[config.mk]
export PLATFORM = asap7
export DESIGN_NAME = demux_1_3_rr_dispatcher
export DESIGN_NICKNAME = d
export VERILOG_FILES = /design/src/rtl/demux_1_3_rr_dispatcher.sv
export SDC_FILE = /design/constraint.sdc
export NUM_CORES = 1
export LEC_CHECK = 0
export ABC_AREA = 1
export BUFFER_PORTS_ARGS = -buffer_cell BUFx4_ASAP7_75t_R
export CAP_MARGIN = 20
export CORE_UTILIZATION = 46
export CORNER = BC
export DETAILED_ROUTE_END_ITERATION = 6
export PLACE_DENSITY_LB_ADDON = 0.1
export SLEW_MARGIN = 20
export SYNTH_ARGS = -nofsm -noshare
export SYNTH_HDL_FRONTEND = slang
export SYNTH_SLANG_ARGS = --single-unit
[constraint.sdc]
# times in ps, capacitances in fF
create_clock -name clk -period 460 [get_ports clk]
set_input_delay 46 -clock clk [delete_from_list [all_inputs] [get_ports clk]]
set_output_delay 46 -clock clk [all_outputs]
set_load 5 [all_outputs]
[src/rtl/demux_1_3_rr_dispatcher.sv]
// Valid/ready distributor: steers each input beat into one of three
// one-entry output buffers, by round-robin pointer or external select.
module demux_1_3_rr_dispatcher #(
    parameter int WIDTH = 3,
    parameter int CNT_W = 8
) (
    input  logic             clk,
    input  logic             rst,
    input  logic             mode,
    input  logic [1:0]       sel_in,
    input  logic             in_valid,
    input  logic [WIDTH-1:0] in_data,
    output logic             in_ready,
    output logic [WIDTH-1:0] dout0,
    output logic [WIDTH-1:0] dout1,
    output logic [WIDTH-1:0] dout2,
    output logic [2:0]       out_valid,
    input  logic [2:0]       out_ready,
    output logic [1:0]       sel,
    output logic [CNT_W-1:0] beat_cnt
);

    logic [1:0]       ptr;
    logic [WIDTH-1:0] buf_q [3];
    logic [2:0]       free;
    logic             accept;

    always_comb begin
        sel = mode ? sel_in : ptr;
    end

    // A buffer draining this cycle can take a new beat at the same edge.
    assign free = ~out_valid | out_ready;

    always_comb begin
        in_ready = 1'b0;
        case (sel)
            2'd0:    in_ready = free[0];
            2'd1:    in_ready = free[1];
            2'd2:    in_ready = free[2];
            default: in_ready = 1'b0;
        endcase
    end

    assign accept = in_valid & in_ready;

    always_ff @(posedge clk or posedge rst) begin
        if (rst) begin
            ptr       <= 2'd0;
            out_valid <= 3'b000;
            beat_cnt  <= '0;
            for (int k = 0; k < 3; k++) begin
                buf_q[k] <= '0;
            end
        end else begin
            for (int k = 0; k < 3; k++) begin
                if (accept && sel == 2'(k)) begin
                    buf_q[k]     <= in_data;
                    out_valid[k] <= 1'b1;
                end else if (out_ready[k]) begin
                    out_valid[k] <= 1'b0;
                end
            end
            if (accept) begin
                beat_cnt <= beat_cnt + {{(CNT_W-1){1'b0}}, 1'b1};
            end
            // Fixed-target mode leaves the round-robin position untouched.
            if (accept && !mode) begin
                ptr <= (ptr == 2'd2) ? 2'd0 : ptr + 2'd1;
            end
        end
    end

    assign dout0 = buf_q[0];
    assign dout1 = buf_q[1];
    assign dout2 = buf_q[2];

endmodule
==> run summary, run 1 <==
result of the run = completed
startpoint class of the critical path = register
share of final-layout standard cells stronger than drive strength 1 = 0.3200
simple-gate portion of the synthesized area = 0.3268
area share of xor/xnor cells in the synthesized design = 0.04609
Distinct cells, synth = 22
clk buf depth = 2
drt initial violations = 49
time the final worst path needs with I/O delays and setup = 268.9 ps
clock net sink count = 22
die span in x = 8.737 um
worst clock skew = 2.888 ps
slew at the pin with the worst max-slew slack = 184.7 ps
M2 layer wirelength in the final routing = 132 um
share of the synthesized area in compound gates (AO/OA/AOI/OAI) = 0.1369
number of cells after detailed placement = 244
area share of the leading cell type in the synthesized netlist = 0.3994
GR Overflow Total = 0
adder-cell share of the synthesized area = 0
# IOs = 35
share of power burned in registers = 0.295
Power Total = 0.4558 mW
setup slack on the worst flop-to-flop path = 191 ps
Leak = 13.17 nW
Power Density = 17190 nW/um^2
Tcrit/Tclk final = 0.5845
FP Rows = 24
fin. max-slew vios = 0
# Max-Cap Violations = 0
via total after detailed routing = 1273
maximum clock rate = 3719 MHz
most frequent standard cell in the layout excluding fill and tap cells = BUFx4
clock tree from TritonCTS = done
Final Instance Count excl. Fillers = 248
synthesized flop and latch total = 22
number of resized instances in the post-cts repair step = 0
number of buffers inserted during clock tree synthesis = 3
total track usage = 0.05771
clock latency at the later pin of the worst-skew pair = 35 ps
total of warnings raised by yosys = 1
cell-internal power = 0.2430 mW
endpoint class of the critical path = register
part of the power in combinational logic = 0.639
most frequent cells in the layout = BUFx4, INVx1, DFFASRHQNx1, TIEHIx1, NOR2x1
main combinational cell family by area after synthesis = simple AND/OR/NAND/NOR gates
setup TNS = 0 ps
top cell type by total area after synthesis = DFFASRHQNx1
vias per inst = 5.133
Worst Hold Class = in -> reg
Layout fillers = 244
final estimated routing congestion in global placement = 0.5007
wire length on M3 = 154 um
first-pass GRT wire length = 562 um
clock-pin slew of the registers on the worst-case setup and hold paths = 26 ps
total standard cell area after synthesis = 20.88 um^2
residual DRC count = 0
final-layout worst hold slack = 29.48 ps
pin count of the biggest net entering global routing = 23
number of antenna diodes = 0
share of total power consumed by net switching = 0.4668
# port buffers = 34
number of instances in the synthesized netlist = 145
post-synthesis area per instance = 0.1440 um^2
detail-routed net length per standard cell = 1.343 um
via count of the first global-routing pass = 1241
worst path arrival time = 293 ps
die area = 76.34 um^2
critical path start-end classification = reg -> reg
vertical extent of the die = 8.737 um
clock share of power = 0.066
worst-case headroom to the max-slew limit = 0.4227
Initial Utilization = 0.4812
Post-Route WL = 333 um
RSZ-0062 raised after global routing = false
post-layout worst setup margin = 191.1 ps
post-route ant nets = 0
number of hold buffers added after cts = 0
area overhead of the layout relative to synthesis = 27.02%
final-report hold violation count = 0
proportion of synthesized chip area in sequential cells = 0.3994
HPWL Detailed = 270.8 um
deepest level of the CTS H-tree = 1
buffer type at the clock tree root = BUFx2
switching pwr = 0.2128 mW
maximum vdd drop = 3004 uV
crit path max fanout = 22
drt pass-1 iters = 2
worst setup slack before clock tree synthesis = 169.8 ps
critical path data required time = 484 ps
sum of M4 wire segment lengths after detailed routing = 28 um
Net count, final = 214
final count of negative-setup-slack endpoints = 0
Floorplan Core Area = 43.39 um^2
synth top area cells = DFFASRHQNx1, AOI21x1, NOR2x2
postcts setup bufs = 0
critical path, stage by stage (launching register included):
cell,delay (ps)
DFFASRHQNx1,54
NOR2x1,16
NOR2x2,18
NAND2x2,22
NOR2x2,14
OAI21x1,84
XOR2x2,46
worst paths after layout:
| path | cells after the start | startpoint | to |
|---|---|---|---|
| max reg2reg | 6 | ptr[1]$_DFFE_PP0P_ | beat_cnt[0]$_DFFE_PP0P_ |
| min reg2reg | 3 | dout0[2]$_DFFE_PP0P_ | dout0[2]$_DFFE_PP0P_ |
| max in group asynchronous | 2 | rst | dout0[0]$_DFFE_PP0P_ |
| min | 3 | in_valid | out_valid[2]$_DFFE_PP0P_ |
| min in group asynchronous | 2 | rst | beat_cnt[6]$_DFFE_PP0P_ |
| max | 6 | ptr[1]$_DFFE_PP0P_ | beat_cnt[0]$_DFFE_PP0P_ |
flip-flops by register name, summed over array words and instances (netlist names):
signal and count:
beat_cnt 8, dout0 3, dout1 3, dout2 3, out_valid 3, ptr 2
Yosys cell counts, drive strengths merged:
master,instances
INV,29
NOR2,25
DFFASRHQN,22
NAND2,15
AOI21,13
OAI21,10
NOR3,9
XOR2,5
AND2,4
BUF,4
NAND3,3
AO21,2
OR2,2
TIEHI,1
XNOR2,1
power by group through the flow:
| stage | combinational [mW] | sequential (mW) | clock [mW] |
|---|---|---|---|
| 6_report | 0.291 | 0.135 | 0.0299 |
| 2_1_floorplan | 0.222 | 0.135 | 0 |
| 3_5_place_dp | 0.291 | 0.137 | 0 |
| 4_1_cts | 0.291 | 0.135 | 0.0309 |
| 5_1_grt | 0.304 | 0.136 | 0.0325 |
| 3_3_place_gp | 0.288 | 0.137 | 0 |
kinds of logic after synthesis:
group           Yosys count
xor+xnor                  6
simple gates             58
flops                    22
buf+inv                  33
other cells               1
compound gates           25
stage by stage:
stage	area (um^2)	util
floorplan	21.80	-
global placement	26.10	0.6015
detailed placement	26.10	0.6015
CTS	26.32	0.6065
global route	26.52	0.6112
finish	26.52	0.6112
metal layers:
layer | vias up | share of wire | GRT usage
M6 | 0 | 0 | 0
M1 | 526 | - | -
M3 | 55 | 0.46 | 0.1061
M2 | 672 | 0.40 | 0.1303
M4 | 20 | 0.084 | 0.02359
M5 | 0 | 0.051 | 0.02469
M7 | - | 0 | 0
cell type report:
cell class | count | area, um^2 | area share
Sequential cell | 22 | 8.340 | 0.3145
Clock buffer | 3 | 0.2187 | 0.008246
Timing Repair Buffer | 35 | 3.674 | 0.1385
Tap cell | 48 | 1.400 | 0.05278
Multi-Input combinational cell | 89 | 10.64 | 0.4013
Tie cell | 22 | 0.9623 | 0.03628
Inverter | 29 | 1.283 | 0.04838
(Power assumes the default switching activity.)
==> inputs of run 2 (changes only) <==
--- a/config.mk
+++ b/config.mk
@@ -5,7 +5,7 @@
 export SDC_FILE = /design/constraint.sdc
 export NUM_CORES = 1
 export LEC_CHECK = 0
-export ABC_AREA = 1
+export ABC_AREA = 0
 export BUFFER_PORTS_ARGS = -buffer_cell BUFx4_ASAP7_75t_R
 export CAP_MARGIN = 20
 export CORE_UTILIZATION = 46
==> constraint.sdc (replaced) <==
# times in ps, capacitances in fF
create_clock -name clk -period 235 [get_ports clk]
set_input_delay 23.5 -clock clk [delete_from_list [all_inputs] [get_ports clk]]
set_output_delay 23.5 -clock clk [all_outputs]
set_load 5 [all_outputs]
==> run summary, run 2 <==
top cell type by total area after synthesis = DFFASRHQNx1
critical path data required time = 212 ps
clock latency at the later pin of the worst-skew pair = 36 ps
clock share of power = 0.076
post-synthesis area per instance = 0.1427 um^2
clock net sink count = 22
worst-case headroom to the max-slew limit = 0.5886
share of total power consumed by net switching = 0.4099
clock-pin slew of the registers on the worst-case setup and hold paths = 29 ps
result of the run = completed
clock tree from TritonCTS = done
residual DRC count = 0
total standard cell area after synthesis = 16.99 um^2
post-layout worst setup margin = 11.68 ps
Final Instance Count excl. Fillers = 223
area share of the leading cell type in the synthesized netlist = 0.4910
HPWL Detailed = 231 um
drt pass-1 iters = 2
most instantiated cells after synthesis = INVx1, DFFASRHQNx1, NAND2x1
prevailing post-synth register cell = DFFASRHQNx1
# IOs = 35
total of warnings raised by yosys = 1
share of final-layout standard cells stronger than drive strength 1 = 0.3743
Reg with most FFs = beat_cnt
RSZ-0062 raised after global routing = false
time the final worst path needs with I/O delays and setup = 223.3 ps
synthesized flop and latch total = 22
number of instances in the synthesized netlist = 119
deepest level of the CTS H-tree = 1
cell-internal power = 0.4920 mW
number of buffers inserted during clock tree synthesis = 3
final estimated routing congestion in global placement = 0.4670
detail-routed net length per standard cell = 1.287 um
worst clock skew = 3.604 ps
final-report hold violation count = 0
switching pwr = 0.3417 mW
Floorplan Core Area = 35.93 um^2
final-layout worst hold slack = 5.816 ps
most frequent cells in the layout = BUFx4, INVx1, DFFASRHQNx1, TIEHIx1, NAND2x1
number of cells after detailed placement = 214
share of power burned in registers = 0.368
worst setup slack before clock tree synthesis = 26.24 ps
slew at the pin with the worst max-slew slack = 131.6 ps
Net count, final = 192
vertical extent of the die = 8.076 um
pin count of the biggest net entering global routing = 23
number of antenna diodes = 0
critical path start-end classification = reg -> out
most frequently used cell type in the post-synthesis netlist = INVx1
most frequent standard cell in the layout excluding fill and tap cells = BUFx4
drt initial violations = 12
cells along the critical path = OR2x2 -> OA211x2 -> AO32x2 -> BUFx4
area overhead of the layout relative to synthesis = 35.02%
buffer type at the clock tree root = BUFx2
# port buffers = 34
Post-Route WL = 287 um
proportion of synthesized chip area in sequential cells = 0.4910
endpoint class of the critical path = primary output
final count of negative-setup-slack endpoints = 0
GR Overflow Total = 0
post-route ant nets = 0
fraction of registers with async set/reset = 1.000
max FFs per register = 8
FP Rows = 22
synth top area cells = DFFASRHQNx1, NAND2x1, INVx1
Worst Hold Class = in -> reg
fin. max-slew vios = 0
via count of the first global-routing pass = 1132
total track usage = 0.05709
first-pass GRT wire length = 487 um
# Max-Cap Violations = 0
die area = 65.22 um^2
Distinct cells, synth = 28
via total after detailed routing = 1162
worst-path cell with the longest stage delay = DFFASRHQNx1
crit path max fanout = 7
maximum vdd drop = 8737 uV
worst path arrival time = 200 ps
Tcrit/Tclk final = 0.9503
vias per inst = 5.211
startpoint class of the critical path = register
maximum clock rate = 4478 MHz
Layout fillers = 227
die span in x = 8.076 um
biggest cell delay along the critical path = 54 ps
Initial Utilization = 0.4728
Leak = 11.88 nW
clk buf depth = 2
setup TNS = 0 ps
Power Density = 36350 nW/um^2
part of the power in combinational logic = 0.556
## run 2: changes by cell type after synthesis, sizes merged, moves of 3 or more
cell,change
NOR2,-16
AOI21,-11
OA21,+10
NOR3,-9
OAI21,-9
XNOR2,+6
AND3,+5
XOR2,-5
INV,-4
AND4,+3
OR4,+3
## run 2: power groups by stage
stage                     registers (mW)  clock network, mW  logic [mW]
final                              0.307             0.0637       0.463
after global routing               0.312             0.0686       0.481
after CTS                          0.308             0.0657       0.452
after detailed placement           0.313                  0       0.450
after global placement             0.311                  0       0.446
after floorplan                    0.305                  0       0.319
## run 2: path summary, 6_finish.rpt
kind / start / to / slack, ps / depth (start not counted)
setup / recovery: ptr[1]$_DFFE_PP0P_ / in_ready / 12 / 4
hold / removal: in_data[0] / dout2[0]$_DFFE_PP0P_ / 6 / 2
setup reg to reg: ptr[1]$_DFFE_PP0P_ / beat_cnt[6]$_DFFE_PP0P_ / 30 / 6
hold reg to reg: beat_cnt[7]$_DFFE_PP0P_ / beat_cnt[7]$_DFFE_PP0P_ / 39 / 1
max in group asynchronous: rst / ptr[1]$_DFFE_PP0P_ / 191 / 2
min in group asynchronous: rst / dout0[0]$_DFFE_PP0P_ / 22 / 2
## run 2: worst max-delay path, delay by kind of cell, from the launching register on
family | cells | cell delay [ps]
compound gates | 2 | 61
flops | 1 | 54
buf+inv | 1 | 26
simple gates | 1 | 23
## run 2: final cells by class
class | count | area (um^2) | area share
sequential | 22 | 8.340 | 0.3636
multi-input combinational | 67 | 7.071 | 0.3083
timing repair buffer | 39 | 3.893 | 0.1697
tap | 44 | 1.283 | 0.05594
inverter | 25 | 1.094 | 0.04768
tie | 22 | 0.9623 | 0.04196
clock buffer | 3 | 0.2187 | 0.009536
clock inverter | 1 | 0.07290 | 0.003179
## run 2: layer usage
layer / global-route usage / wire [um] / vias to the layer above
M1: - / - / 464
M2: 0.1264 / 116 / 619
M3: 0.1098 / 133 / 62
M4: 0.02266 / 25 / 17
M5: 0.02247 / 11 / 0
M6: 0 / 0 / 0
M7: 0 / 0 / -
## run 2: timing repair
item,CTS,global route
gates cloned,0,0
endpoints found under the hold margin,1,0
resized for setup,1,0
setup endpoints to repair,1,1
setup buffers,0,4
hold buffers,1,0
pin swaps,0,1
## run 2: through the flow
step,utilization,power [mW],cell area [um^2]
floorplan,-,0.6237,17.90
global placement,0.6181,0.7564,22.21
detailed placement,0.6181,0.7634,22.21
CTS,0.6287,0.8261,22.58
global route,0.6384,0.8620,22.93
finish,0.6384,0.8338,22.93
## run 2: kinds of logic (layout without fill, tap and decap cells)
group / after synthesis / count (layout) / synth area share
flops: 22 / 22 / 0.4910
compound gates: 18 / 18 / 0.1107
other cells: 1 / 22 / 0.002575
xor+xnor: 7 / 7 / 0.07039
buf+inv: 29 / 68 / 0.09099
simple gates: 42 / 42 / 0.2343
